**config.mk**
```make
export PLATFORM = ihp-sg13g2
export DESIGN_NAME = imem_access_arbiter
export DESIGN_NICKNAME = d
export VERILOG_FILES = /design/src/rtl/imem_access_arbiter.sv
export SDC_FILE = /design/constraint.sdc
export NUM_CORES = 1
export LEC_CHECK = 0
export ABC_AREA = 1
export ABC_CLOCK_PERIOD_IN_PS = 2600
export BUFFER_PORTS_ARGS = -buffer_cell sg13g2_buf_4
export CAP_MARGIN = 20
export CORE_MARGIN = 20
export CORE_UTILIZATION = 43
export CTS_CLUSTER_DIAMETER = 30
export CTS_CLUSTER_SIZE = 5
export DETAILED_ROUTE_END_ITERATION = 8
export MAX_ROUTING_LAYER = Metal4
export PLACE_DENSITY = 0.82
export SLEW_MARGIN = 10
export SYNTH_ARGS = -nofsm -noshare
export SYNTH_HDL_FRONTEND = slang
export SYNTH_SLANG_ARGS = --single-unit
```
**constraint.sdc**
```tcl
create_clock -name clk -period 2.6 [get_ports clk]
set_input_delay 0.13 -clock clk [delete_from_list [all_inputs] [get_ports clk]]
set_output_delay 0.13 -clock clk [all_outputs]
set_load 0.01 [all_outputs]
```
**src/rtl/imem_access_arbiter.sv**
```systemverilog
`default_nettype none
// ============================================================================
// Module      : imem_access_arbiter
// Description : Shares a single-port synchronous-read instruction memory
//               between the fetch unit and the program loader. Optional
//               address-fault handling is enabled by the IMEM_FAULT_EN macro.
// Revision    : 1.0 - initial release
// ============================================================================
module imem_access_arbiter #(
    parameter int InstLength   = 256,
    parameter int STARVE_LIMIT = 4,
    localparam int AW          = $clog2(InstLength)
) (
    input  logic          clk,
    input  logic          rst,
    input  logic          load_done_i,
    input  logic          fetch_req_i,
    input  logic [31:0]   fetch_addr_i,
    output logic          fetch_gnt_o,
    output logic          fetch_rvalid_o,
    output logic [31:0]   fetch_rdata_o,
`ifdef IMEM_FAULT_EN
    output logic          fetch_fault_o,
`endif
    input  logic          load_req_i,
    input  logic          load_we_i,
    input  logic [31:0]   load_addr_i,
    input  logic [31:0]   load_wdata_i,
    output logic          load_gnt_o,
    output logic          load_rvalid_o,
    output logic [31:0]   load_rdata_o,
    output logic          mem_en_o,
    output logic          mem_we_o,
    output logic [AW-1:0] mem_addr_o,
    output logic [31:0]   mem_wdata_o,
    input  logic [31:0]   mem_rdata_i
);

    localparam int            SW         = (STARVE_LIMIT > 0) ? $clog2(STARVE_LIMIT + 1) : 1;
    localparam logic [SW-1:0] STARVE_MAX = SW'(STARVE_LIMIT);

    typedef enum logic [0:0] {ST_BOOT, ST_RUN} state_e;
    typedef enum logic [1:0] {OWN_NONE, OWN_FETCH, OWN_LOAD} owner_e;

    state_e        state_q, state_d;
    owner_e        owner_q, owner_d;
    logic [SW-1:0] starve_q, starve_d;
    logic [31:0]   fetch_rdata_q, load_rdata_q;

    logic          fetch_win, load_win, any_win;
    logic [31:0]   sel_addr;
    logic          sel_fault;
    logic [31:0]   rd_word;

    // Grants are forced low while reset is asserted so outputs read as idle.
    always_comb begin
        fetch_win = 1'b0;
        load_win  = 1'b0;
        state_d   = state_q;
        if (!rst) begin
            case (state_q)
                ST_BOOT: begin
                    load_win = load_req_i;
                    if (load_done_i) begin
                        state_d = ST_RUN;
                    end
                end
                ST_RUN: begin
                    if (fetch_req_i && load_req_i) begin
                        if (starve_q == STARVE_MAX) begin
                            load_win = 1'b1;
                        end else begin
                            fetch_win = 1'b1;
                        end
                    end else begin
                        fetch_win = fetch_req_i;
                        load_win  = load_req_i;
                    end
                end
                default: state_d = ST_BOOT;
            endcase
        end
    end

    always_comb begin
        starve_d = '0;
        if (load_req_i && !load_win) begin
            starve_d = (starve_q == STARVE_MAX) ? starve_q : starve_q + 1'b1;
        end
    end

    assign any_win  = fetch_win | load_win;
    assign sel_addr = fetch_win ? fetch_addr_i : load_addr_i;

`ifdef IMEM_FAULT_EN
    logic fault_q, fault_d;

    assign sel_fault = any_win &&
                       ((sel_addr[1:0] != 2'b00) ||
                        ({2'b00, sel_addr[31:2]} >= 32'(InstLength)));
    // A faulting loader write is simply dropped and produces no read-back.
    assign fault_d   = sel_fault && (owner_d != OWN_NONE);
    assign rd_word   = fault_q ? 32'h0000_0013 : mem_rdata_i;

    always_ff @(posedge clk or posedge rst) begin
        if (rst) begin
            fault_q <= 1'b0;
        end else begin
            fault_q <= fault_d;
        end
    end

    assign fetch_fault_o = fetch_rvalid_o & fault_q;
`else
    logic unused_addr_bits;

    assign sel_fault        = 1'b0;
    assign rd_word          = mem_rdata_i;
    assign unused_addr_bits = ^{sel_addr[31:AW+2], sel_addr[1:0]};
`endif

    assign owner_d = fetch_win                ? OWN_FETCH :
                     (load_win && !load_we_i) ? OWN_LOAD  : OWN_NONE;

    assign fetch_gnt_o = fetch_win;
    assign load_gnt_o  = load_win;
    assign mem_en_o    = any_win & ~sel_fault;
    assign mem_we_o    = load_win & load_we_i & ~sel_fault;
    assign mem_addr_o  = any_win ? sel_addr[AW+1:2] : '0;
    assign mem_wdata_o = (load_win && load_we_i) ? load_wdata_i : '0;

    always_ff @(posedge clk or posedge rst) begin
        if (rst) begin
            state_q       <= ST_BOOT;
            owner_q       <= OWN_NONE;
            starve_q      <= '0;
            fetch_rdata_q <= '0;
            load_rdata_q  <= '0;
        end else begin
            state_q  <= state_d;
            owner_q  <= owner_d;
            starve_q <= starve_d;
            if (owner_q == OWN_FETCH) begin
                fetch_rdata_q <= rd_word;
            end
            if (owner_q == OWN_LOAD) begin
                load_rdata_q <= rd_word;
            end
        end
    end

    // Read data passes straight through on the valid cycle, then is held.
    assign fetch_rvalid_o = (owner_q == OWN_FETCH);
    assign load_rvalid_o  = (owner_q == OWN_LOAD);
    assign fetch_rdata_o  = fetch_rvalid_o ? rd_word : fetch_rdata_q;
    assign load_rdata_o   = load_rvalid_o  ? rd_word : load_rdata_q;

endmodule
`default_nettype wire
```
Yosys cells after proc, flatten, opt, wreduce, memory -nomap -nowiden
Index checks and enable logic that the tools add are counted.
{"block": "word_totals", "reg_bits": 70, "latchBits": 0, "ramBits": 0, "romBits": 0, "input_bits": 134, "out_inout_bits": 110, "word_cells": 38, "memories": 0}
{"block": "op_classes", "add_sub_neg": 1, "n_mul": 0, "n_div": 0, "n_lt_le_gt_ge": 0, "n_eq_ne": 4, "n_shift": 0, "mux": 19, "bitwise": 3, "n_reduce_logical": 6}
{"cell": "32-bit 2-to-1 mux", "n": 3}
{"cell": "10-bit 2-to-1 mux", "n": 1}
{"cell": "1-bit 2-to-1 mux", "n": 9}
{"cell": "8-bit 2-to-1 mux", "n": 1}
{"cell": "3-bit 2-to-1 mux", "n": 2}
{"cell": "1-bit logical AND", "n": 4}
{"cell": "2-bit 2-to-1 mux", "n": 2}
{"cell": "3-bit by 1-bit adder with 3-bit output, second input constant", "n": 1}
{"cell": "3-bit == test, second input constant", "n": 1}
{"cell": "2-bit by 1-bit == test with 1-bit output, second input constant", "n": 1}
{"cell": "2-bit == test, second input constant", "n": 1}
{"cell": "1-bit logical NOT", "n": 2}
{"cell": "2-bit inequality test, second input constant", "n": 1}
{"cell": "1-bit one-hot mux with 2 select lines", "n": 1}
{"cell": "1-bit AND", "n": 1}
{"cell": "1-bit inverter", "n": 1}
{"cell": "1-bit bitwise OR", "n": 1}

Longest topological paths before layout
Gate-level depths: netlist of run 1.
{"block": "depth", "depth_word": 8, "mapped_depth": 7, "mapped_depth_nobuf": 6}

Least setup slack after synthesis of run 1
Ideal clock, no wire load.
{"block": "synth_path", "path_kind": "input-to-output", "from": "input port rst", "to": "output port mem_wdata_o[10]", "arrival_time_ps": 1892, "required_time_ps": 2470, "setup_slack_ps": 578, "cell_stages": 6, "path_buffers": 1, "path_cell_list": "inv_1 > nand2_1 > a21oi_2 > nand2_2 > buf_8 > nor2b_2"}
{"block": "synth_via", "elab_chain_len": 3}
{"element": "start: declaration", "line_no": "15", "source": "input logic rst,"}
{"element": "1-bit 2-to-1 mux", "line_no": "60", "source": "if (!rst) begin"}
{"element": "net load_gnt_o", "line_no": "29", "source": "output logic load_gnt_o,"}
{"element": "1-bit logical AND", "line_no": "130", "source": "assign mem_wdata_o = (load_win && load_we_i) ? load_wdata_i : '0;"}
{"element": "32-bit 2-to-1 mux", "line_no": "130"}
{"element": "end: declaration", "line_no": "35", "source": "output logic [31:0] mem_wdata_o,"}
The timed path passes the listed nets, and every way through them passes these cells.

Final worst setup path of run 1
{"block": "layout_path", "from": "register owner_q[1]", "to": "output port load_rdata_o[28]"}
{"block": "layout_via", "elab_chain_len": 2}
{"element": "start: declaration", "line_no": "46", "source": "owner_e owner_q, owner_d;"}
{"element": "start signal: assignment", "line_no": "141", "source": "owner_q <= owner_d;"}
{"element": "2-bit == test", "line_no": "154", "source": "assign load_rvalid_o = (owner_q == OWN_LOAD);"}
{"element": "32-bit 2-to-1 mux"}
{"element": "end: declaration", "line_no": "31", "source": "output logic [31:0] load_rdata_o,"}
Every way passes these cells.

==> results of run 1 <==
[through the flow]
step	hold WS, ps	power [mW]	cell area (µm²)	util	worst slack [ps]
5_1_grt	1.407	3.196	9224	0.7335	662.9
2_1_floorplan	185.9	1.931	5706	-	578.5
6_report	12.60	3.069	9224	0.7335	810.3
4_1_cts	3.230	3.097	9208	0.7322	808.6
3_5_place_dp	272.4	2.324	8631	0.6863	1165
3_3_place_gp	269.3	2.302	8631	0.6863	1235
[routing by layer]
layer   up-vias  GRT usage
Metal4        0   0.001344
Metal5        -          -
Metal2     1290     0.2140
Metal3       37     0.1623
Metal1     1608          -
[cells by family after synthesis]
kind of cell / count (synthesis) / share of synthesized area
flip-flops: 70 / 0.6010
AND/OR/NAND/NOR: 132 / 0.2038
XOR/XNOR: 1 / 0.002544
buffers and inverters: 58 / 0.07345
AO/OA/AOI/OAI: 74 / 0.1192
[flip-flops by register name (all words and copies together) (netlist names)]
signal         flops
fetch_rdata_q     32
load_rdata_q      32
owner_q            2
starve_q           3
state_q            1
[worst max-delay path, delay by kind of cell, from the launching register on]
kind	cells	cell delay, ps
buffers and inverters	5	770
flip-flops	1	180
AND/OR/NAND/NOR	2	270
AO/OA/AOI/OAI	1	110
[synth_stat cells]
library cell	count	area (µm²)
dfrbpq_1	70	3429
nand2_1	45	326.6
a21oi_1	40	362.9
inv_1	39	212.3
nor2_1	38	275.8
o21ai_1	32	290.3
nor2b_2	29	368.3
buf_1	9	65.32
nand3_1	9	81.65
buf_2	5	45.36
nor2b_1	4	36.29
buf_8	3	70.76
nand2_2	3	32.66
nor2_2	3	32.66
a21o_1	1	12.70
a21oi_2	1	14.52
buf_4	1	14.52
inv_4	1	10.89
nand2b_1	1	9.072
xor2_1	1	14.52
[layout by cell type, fill, tap and decap left out, drive strengths merged]
cell type / netlist / routed
buf: 18 / 252
dfrbpq: 70 / 70
inv: 40 / 50
nand2: 48 / 48
a21oi: 41 / 41
nor2: 41 / 41
nor2b: 33 / 33
o21ai: 32 / 32
nand3: 9 / 9
dlygate4sd3: 0 / 9
xor2: 1 / 1
a21o: 1 / 1
nand2b: 1 / 1
[final timing paths]
| path | from | to | slack (ps) | cells after the start |
|---|---|---|---|---|
| worst min-delay path | mem_rdata_i[19] | load_rdata_q[19]$_DFF_PP0_ | 10 | 3 |
| max in group asynchronous | rst | load_rdata_q[28]$_DFF_PP0_ | 1560 | 6 |
| worst min register to register | state_q$_DFFE_PP0N_ | state_q$_DFFE_PP0N_ | 300 | 1 |
| min in group asynchronous | rst | starve_q[0]$_DFFE_PP0P_ | 110 | 2 |
| worst max register to register | owner_q[1]$_DFF_PP0_ | load_rdata_q[28]$_DFF_PP0_ | 1260 | 7 |
| worst max-delay path | owner_q[1]$_DFF_PP0_ | load_rdata_o[28] | 810 | 8 |
[area by class of cell]
| cell class | instances | area, µm² |
|---|---|---|
| Sequential cell | 70 | 3429 |
| Fill cell | 557 | 3351 |
| Timing Repair Buffer | 244 | 3268 |
| Multi-Input combinational cell | 207 | 1858 |
| Clock buffer | 17 | 391.9 |
| Inverter | 40 | 223.2 |
| Clock inverter | 10 | 54.43 |
[where the power goes]
group,internal [mW],switching [mW],total [mW]
clock network,0.474,0.280,0.754
registers,1.67,0.0336,1.70
logic,0.337,0.276,0.614
==> impl_metrics.tcl, run 1 <==
set metrics [dict create \
    place.gp.congestion 0.8329 \
    worstHoldPathType "input pin to flop" \
    worstPathCellList "inv_1 -> nor2_1 -> buf_1 -> buf_1 -> buf_1 -> nor2_1 -> a21oi_1 -> buf_4" \
    cpPeakStageDelay_ps 220 \
    final.setup.tns_ps 0 \
    die_area_um2 24090 \
    wire_per_inst_um 27.37 \
    cts-hold-fix-buffers 8 \
    critPathLaunchType "flop" \
    hold_viol 0 \
    cp_slowest_cell "buf_1" \
    io_buffers 195 \
    via_per_inst 4.991 \
    critical_path_class "flop to output pin" \
    dr.pass1.iters 4 \
    nWellTaps 0 \
    netlist_area_um2 5706 \
    nets 714 \
    clock-sinks 70 \
    antenna_found_initial 0 \
    placed_cells 552 \
    route.detailed.drc 0 \
    insertion_delay_ps 330 \
    period_needed_ps 1790 \
    avgSynthCellArea_um2 17.03 \
    cp.arrival_ps 1660 \
    cp-end-kind "output pin" \
    rsz0062_at_grt "false" \
    overflow 0 \
    grt_pass1_wl_um 24080 \
    clock-root-buffer "buf_4" \
    cts_made_buffers 17 \
    ant_nets 0 \
    grt_pass1_vias 3253 \
    ir_drop_mv 3.194 \
    highest_layer "Metal4" \
    grt_max_degree 17 \
    synth_warnings 1 \
    start_util 0.4538 \
    crit_top_cell "buf_1" \
    status "finished, violations left" \
    finalSetupViolations 0 \
    violations "fanout limit" \
    syn_to_final_growth_pct 61.65 \
    fmax_mhz 558.8 \
    cp.required_ps 2470 \
    clockBufferDepth 2 \
    dp.final_hpwl_um 13670 \
    tightest_slew_ps 250.2 \
    finClkSkew_ps 2.648 \
    stdcell_count 588 \
    grt_usage 0.1294 \
    cts_setup_buffers 0 \
    dieHeight_um 155.2 \
    power_density_nw_per_um2 332.7 \
    maxSlewHeadroom 0.9002 \
    routed-via-count 2935 \
    maxSlewViolCount 0 \
    wl_metal2_um 7780 \
    synth_seq_area_share 0.6010 \
    ctsResizeCount 0 \
    final_layout_size_suffix_gt1_frac 0.4235 \
    cp_max_fo 8 \
    yosys_register_bits 70 \
    die_w_um 155.2 \
    cellLeakagePower_nw 301.4 \
    placeableCoreArea_um2 12580 \
    maxCapViolations 0 \
    drt_wl_total_um 16090 \
    htreeDepth 4 \
    yosysUniqueCellTypes 20 \
    syn_inst 335 \
    wl_metal3_um 8122 \
    wl_metal4_um 190 \
    cts_tree "built" \
    diodes 0 \
    clkTransAtPathRegs_ps 30 \
    synth_nets 469 \
    drv_fanout 1 \
    rows 29 \
    period_share 0.6883 \
    drtIter0Drc 106 \
    ioPinCount 244 \
]
Power figures use the tool's default switching activity.
==> run 2: changes to the inputs <==
--- a/config.mk
+++ b/config.mk
@@ -6,16 +6,16 @@
 export NUM_CORES = 1
 export LEC_CHECK = 0
 export ABC_AREA = 1
-export ABC_CLOCK_PERIOD_IN_PS = 2600
+export ABC_CLOCK_PERIOD_IN_PS = 1500
 export BUFFER_PORTS_ARGS = -buffer_cell sg13g2_buf_4
 export CAP_MARGIN = 20
 export CORE_MARGIN = 20
-export CORE_UTILIZATION = 43
+export CORE_UTILIZATION = 39
 export CTS_CLUSTER_DIAMETER = 30
 export CTS_CLUSTER_SIZE = 5
 export DETAILED_ROUTE_END_ITERATION = 8
 export MAX_ROUTING_LAYER = Metal4
-export PLACE_DENSITY = 0.82
+export PLACE_DENSITY = 0.78
 export SLEW_MARGIN = 10
 export SYNTH_ARGS = -nofsm -noshare
 export SYNTH_HDL_FRONTEND = slang
==> constraint.sdc (replaced) <==
create_clock -name clk -period 1.5 [get_ports clk]
set_input_delay 0.075 -clock clk [delete_from_list [all_inputs] [get_ports clk]]
set_output_delay 0.075 -clock clk [all_outputs]
set_load 0.01 [all_outputs]
==> run 2 against run 1 <==
The flow still finishes with violations (fanout limit). Die area grew 7.6%. Critical path depth shrank 1. Power grew 76%. Clock power grew 76%. Count of clock-buffer cells in the layout is the same. Sequential cell count is the same. Worst hold slack gained 270 ps. Combinational power grew 82%. Wire length grew 3.0%. Global-route usage shrank 0.79 points. Core utilization shrank 4.0 points. Sequential power grew 74%. Critical path type unchanged. Critical endpoint is now mem_wdata_o[26].
==> impl_metrics.tcl, run 2 (synthesis results as in run 1) <==
set metrics [dict create \
    grt_pass1_vias 3410 \
    maxCapViolations 0 \
    nets 749 \
    finalSetupViolations 0 \
    grt_usage 0.1214 \
    grt_pass1_wl_um 24830 \
    drv_fanout 1 \
    io_buffers 195 \
    syn_to_final_growth_pct 71.54 \
    wire_per_inst_um 26.61 \
    clockBufferDepth 2 \
    setup_ws_ps 103.7 \
    fin_hold_ws_ps 286.4 \
    power_density_nw_per_um2 550.6 \
    violations "fanout limit" \
    clkTransAtPathRegs_ps 30 \
    placed_area_um2 8687 \
    worstHoldPathType "input pin to flop" \
    die_area_um2 25910 \
    overflow 0 \
    finClkSkew_ps 3.706 \
    cp-end-kind "output pin" \
    cp_max_fo 7 \
    ant_nets 0 \
    antenna_found_initial 0 \
    rows 31 \
    place.gp.congestion 0.8326 \
    die_w_um 161.0 \
    cp.arrival_ps 1320 \
    cellLeakagePower_nw 371.3 \
    critPathLaunchType "flop" \
    drt_wl_total_um 16580 \
    start_util 0.4042 \
    dieHeight_um 161.0 \
    insertion_delay_ps 330 \
    cts_made_buffers 17 \
    ff2ff_setup_slack_ps 500 \
    hold_path_depth 3 \
    nWellTaps 0 \
    grt_max_degree 17 \
    cts_tree "built" \
    ioPinCount 244 \
    placeableCoreArea_um2 14120 \
    period_share 0.9309 \
    via_per_inst 4.961 \
    critical_path_class "flop to output pin" \
    fmax_mhz 716.2 \
    cp.required_ps 1420 \
    maxSlewViolCount 0 \
    reg.largest.list "fetch_rdata_q x32, load_rdata_q x32, starve_q x3" \
    final_layout_size_suffix_gt1_frac 0.4205 \
    dr.pass1.iters 4 \
    htreeDepth 4 \
    clock-root-buffer "buf_4" \
    period_needed_ps 1396 \
    reg2reg_depth 7 \
    final_cell_area_um2 9789 \
    hold_viol 0 \
    routed-via-count 3091 \
    final_common_cell "buf_4" \
    rsz0062_at_grt "true" \
    tightest_slew_ps 229.6 \
    hold_start "load_we_i" \
    maxSlewHeadroom 0.9085 \
    status "finished, violations left" \
    place_ws_ps 317.7 \
    route.detailed.drc 0 \
    drtIter0Drc 161 \
    final_cell_mix "buf_4 (199), dfrbpq_1 (70), inv_1 (48)" \
    dp.final_hpwl_um 13110 \
    crit_start "starve_q[0]$_DFFE_PP0P_" \
    rr_startpoint "starve_q[0]$_DFFE_PP0P_" \
    diodes 0 \
    ir_drop_mv 12.45 \
    clock-sinks 70 \
]
## run 2: changes by cell type in the layout (fill, tap and decap cells not counted), sizes merged
cell         before  now
buf             252  259
dlygate4sd3       9   37
## run 2: timing repair
item	CTS	global route
setup buffers	1	3
pin swaps	1	2
gates cloned	0	0
hold buffers	37	0
resized for setup	0	7
hold endpoints to repair	71	0
endpoints found under the setup margin	8	40
## run 2: layout make-up
cell class | instances | area (µm²)
Timing Repair Buffer | 279 | 3827
Clock inverter | 10 | 54.43
Sequential cell | 70 | 3429
Fill cell | 656 | 4329
Clock buffer | 17 | 391.9
Multi-Input combinational cell | 207 | 1862
Inverter | 40 | 225.0
## run 2: path summary, 6_finish.rpt
path                                                to
max                                    mem_wdata_o[26]
min                               owner_q[1]$_DFF_PP0_
max reg2reg                    starve_q[0]$_DFFE_PP0P_
min reg2reg                        state_q$_DFFE_PP0N_
max in group asynchronous  fetch_rdata_q[24]$_DFF_PP0_
min in group asynchronous      starve_q[2]$_DFFE_PP0P_
## run 2: stage by stage
stage	total power [mW]	cells	setup TNS (ps)	utilization
global route	5.602	623	-15.99	0.6934
floorplan	3.341	335	0	-
detailed placement	4.027	555	0	0.6153
global placement	3.994	555	0	0.6153
finish	5.390	623	0	0.6934
CTS	5.422	620	0	0.6903
## run 2: where the power goes
part	internal (mW)	switching (mW)	total [mW]
combinational	0.632	0.487	1.12
clock	0.823	0.503	1.33
sequential	2.89	0.0554	2.95
total	4.34	1.05	5.39
## run 2: worst max-delay path, stage by stage, from the launching register on
cell	delay [ps]
dfrbpq_1	200
nor2_2	80
nand2_1	70
a21oi_2	130
nand2_2	110
buf_1	190
nor2b_2	90
buf_4	110
## run 2: per-layer routing
metal   wire, µm  global-route usage
Metal5         0                   -
Metal4        54                   0
Metal3      8335              0.1526
Metal2      8191              0.2021
==> run 3: changes to the inputs <==
--- a/config.mk
+++ b/config.mk
@@ -20,3 +20,4 @@
 export SYNTH_ARGS = -nofsm -noshare
 export SYNTH_HDL_FRONTEND = slang
 export SYNTH_SLANG_ARGS = --single-unit
+export TNS_END_PERCENT = 5
==> constraint.sdc (replaced) <==
create_clock -name clk -period 1.5 [get_ports clk]
set_input_delay 0.075 -clock clk [delete_from_list [all_inputs] [get_ports clk]]
set_output_delay 0.075 -clock clk [all_outputs]
set_load 0.05 [all_outputs]
==> run 3 against run 2 <==
Die area unchanged. Worst hold slack worse by 17 ps. Clock power barely moved. Core utilization grew 0.090 points. Count of clock-buffer cells in the layout unchanged. Power grew 10%. The flow still finishes with violations (fanout limit). First-iteration DRC count fell by 43%. Global-route usage increased by 0.13 points. Cell area is 0.13% higher.
==> impl_metrics.tcl, run 3 (synthesis results as in run 1) <==
set metrics [dict create \
    cp.arrival_ps 1360 \
    dp.final_hpwl_um 13140 \
    drt_wl_total_um 16940 \
    insertion_delay_ps 330 \
    route.detailed.drc 0 \
    placeableCoreArea_um2 14120 \
    critPathLaunchType "flop" \
    final_common_cell "buf_4" \
    nWellTaps 0 \
    drtIter0Drc 92 \
    fillers 624 \
    holdPathEnd "owner_q[1]$_DFF_PP0_" \
    ant_nets 0 \
    placed_area_um2 8700 \
    ff2ff_setup_slack_ps 540 \
    htreeDepth 4 \
    maxSlewHeadroom 0.9062 \
    maxCapViolations 0 \
    worstPathCellList "nor2_2 -> nand2_1 -> a21oi_2 -> nand2_2 -> buf_1 -> nor2b_1 -> buf_4" \
    clkTransAtPathRegs_ps 30 \
    ioPinCount 244 \
    finClkSkew_ps 2.167 \
    dr.pass1.iters 4 \
    wl_metal4_um 223 \
    rsz0062_at_grt "true" \
    cellLeakagePower_nw 375.7 \
    r2r-end "fetch_rdata_q[3]$_DFF_PP0_" \
    final_layout_size_suffix_gt1_frac 0.4233 \
    cp_top_family "simple AND/OR/NAND/NOR gates" \
    place.gp.congestion 0.8428 \
    overflow 0 \
    final_cell_area_um2 9801 \
    crit_start "starve_q[0]$_DFFE_PP0P_" \
    hold_path_depth 3 \
    violations "fanout limit" \
    cp.required_ps 1420 \
    die_area_um2 25910 \
    antenna_found_initial 0 \
    wl_metal3_um 8372 \
    fin_hold_ws_ps 269.0 \
    finalSetupViolations 0 \
    clockBufferDepth 2 \
    critical_path_class "flop to output pin" \
    dieHeight_um 161.0 \
    reg2reg_depth 5 \
    maxSlewViolCount 0 \
    grt_max_degree 17 \
    hold_start "load_we_i" \
    wl_metal2_um 8341 \
    wire_per_inst_um 27.06 \
    nets 752 \
    die_w_um 161.0 \
    cts_tree "built" \
    io_buffers 195 \
    status "finished, violations left" \
    grt_pass1_vias 3380 \
    reg.largest.list "fetch_rdata_q x32, load_rdata_q x32, starve_q x3" \
    start_util 0.4042 \
    fmax_mhz 698.2 \
    power_density_nw_per_um2 605.2 \
    period_needed_ps 1432 \
    cp.buffers_inverters 2 \
    routed-via-count 3129 \
    final_cell_mix "buf_4 (198), dfrbpq_1 (70), inv_1 (48)" \
    finalPower_mw 5.932 \
    rows 31 \
    cp_slowest_cell "dfrbpq_1" \
    tightest_slew_ps 235.2 \
    clock-sinks 70 \
    cpPeakStageDelay_ps 200 \
    drv_fanout 1 \
    syn_to_final_growth_pct 71.76 \
    clock-root-buffer "buf_4" \
    grt_pass1_wl_um 25050 \
    diodes 0 \
    grt_usage 0.1227 \
    period_share 0.9548 \
    hold_viol 0 \
    rr_startpoint "owner_q[1]$_DFF_PP0_" \
    cts_made_buffers 17 \
    ir_drop_mv 12.96 \
    cp_max_fo 7 \
    via_per_inst 4.998 \
    cp-end-kind "output pin" \
    worstHoldPathType "input pin to flop" \
]
[run 3: changes by cell type in the layout (fill, tap and decap cells not counted), sizes merged]
cell | previous run | this run
buf | 259 | 262
[run 3: area by class of cell]
class                           count  area (µm²)  share of cell area
Clock buffer                       17       391.9             0.03999
Clock inverter                     10       54.43            0.005553
Inverter                           40       228.6             0.02332
Multi-Input combinational cell    207        1865              0.1903
Sequential cell                    70        3429              0.3499
Timing Repair Buffer              282        3832              0.3910
[run 3: per-layer routing]
metal	track usage	vias up	part of all wire
Metal3	0.1517	32	0.49
Metal5	-	-	0
Metal1	-	1687	-
Metal2	0.2062	1410	0.49
Metal4	0.001403	0	0.013
[run 3: tightest hold or removal path, stage by stage]
cell and delay [ps]:
dlygate4sd3_1 360, buf_4 100, nor2_1 30
[run 3: power by group]
group / total, mW / switching, mW / internal (mW)
logic: 1.66 / 1.01 / 0.643
clock network: 1.33 / 0.507 / 0.822
registers: 2.95 / 0.0576 / 2.89
[run 3: metrics by stage]
stage | utilization | TNS (ps) | std cells | worst slack (ps)
CTS | 0.6909 | 0 | 624 | 12.88
detailed placement | 0.6162 | 0 | 560 | 326.1
global route | 0.6943 | -145.6 | 626 | -43.67
global placement | 0.6162 | 0 | 560 | 364.4
floorplan | - | 0 | 335 | 118.4
finish | 0.6943 | 0 | 626 | 67.77
[run 3: worst max path at each step]
| stage | cells past startpoint | end | slack [ps] |
|---|---|---|---|
| 2_1_floorplan | 5 | mem_wdata_o[0] | 120 |
| 4_1_cts | 6 | fetch_rdata_o[30] | 10 |
| 6_report | 7 | mem_wdata_o[31] | 70 |
| 3_3_place_gp | 7 | load_rdata_o[3] | 360 |
| 5_1_grt | 7 | mem_wdata_o[31] | -40 |
| 3_5_place_dp | 7 | load_rdata_o[1] | 330 |
[run 3: repair_timing]
action                     4_1_cts  5_1_grt
gates resized for setup          1       13
setup buffers                    0        2
pin swaps                        0        3
hold buffers                    37        0
setup endpoints to repair        7       56
hold endpoints to repair        70        0
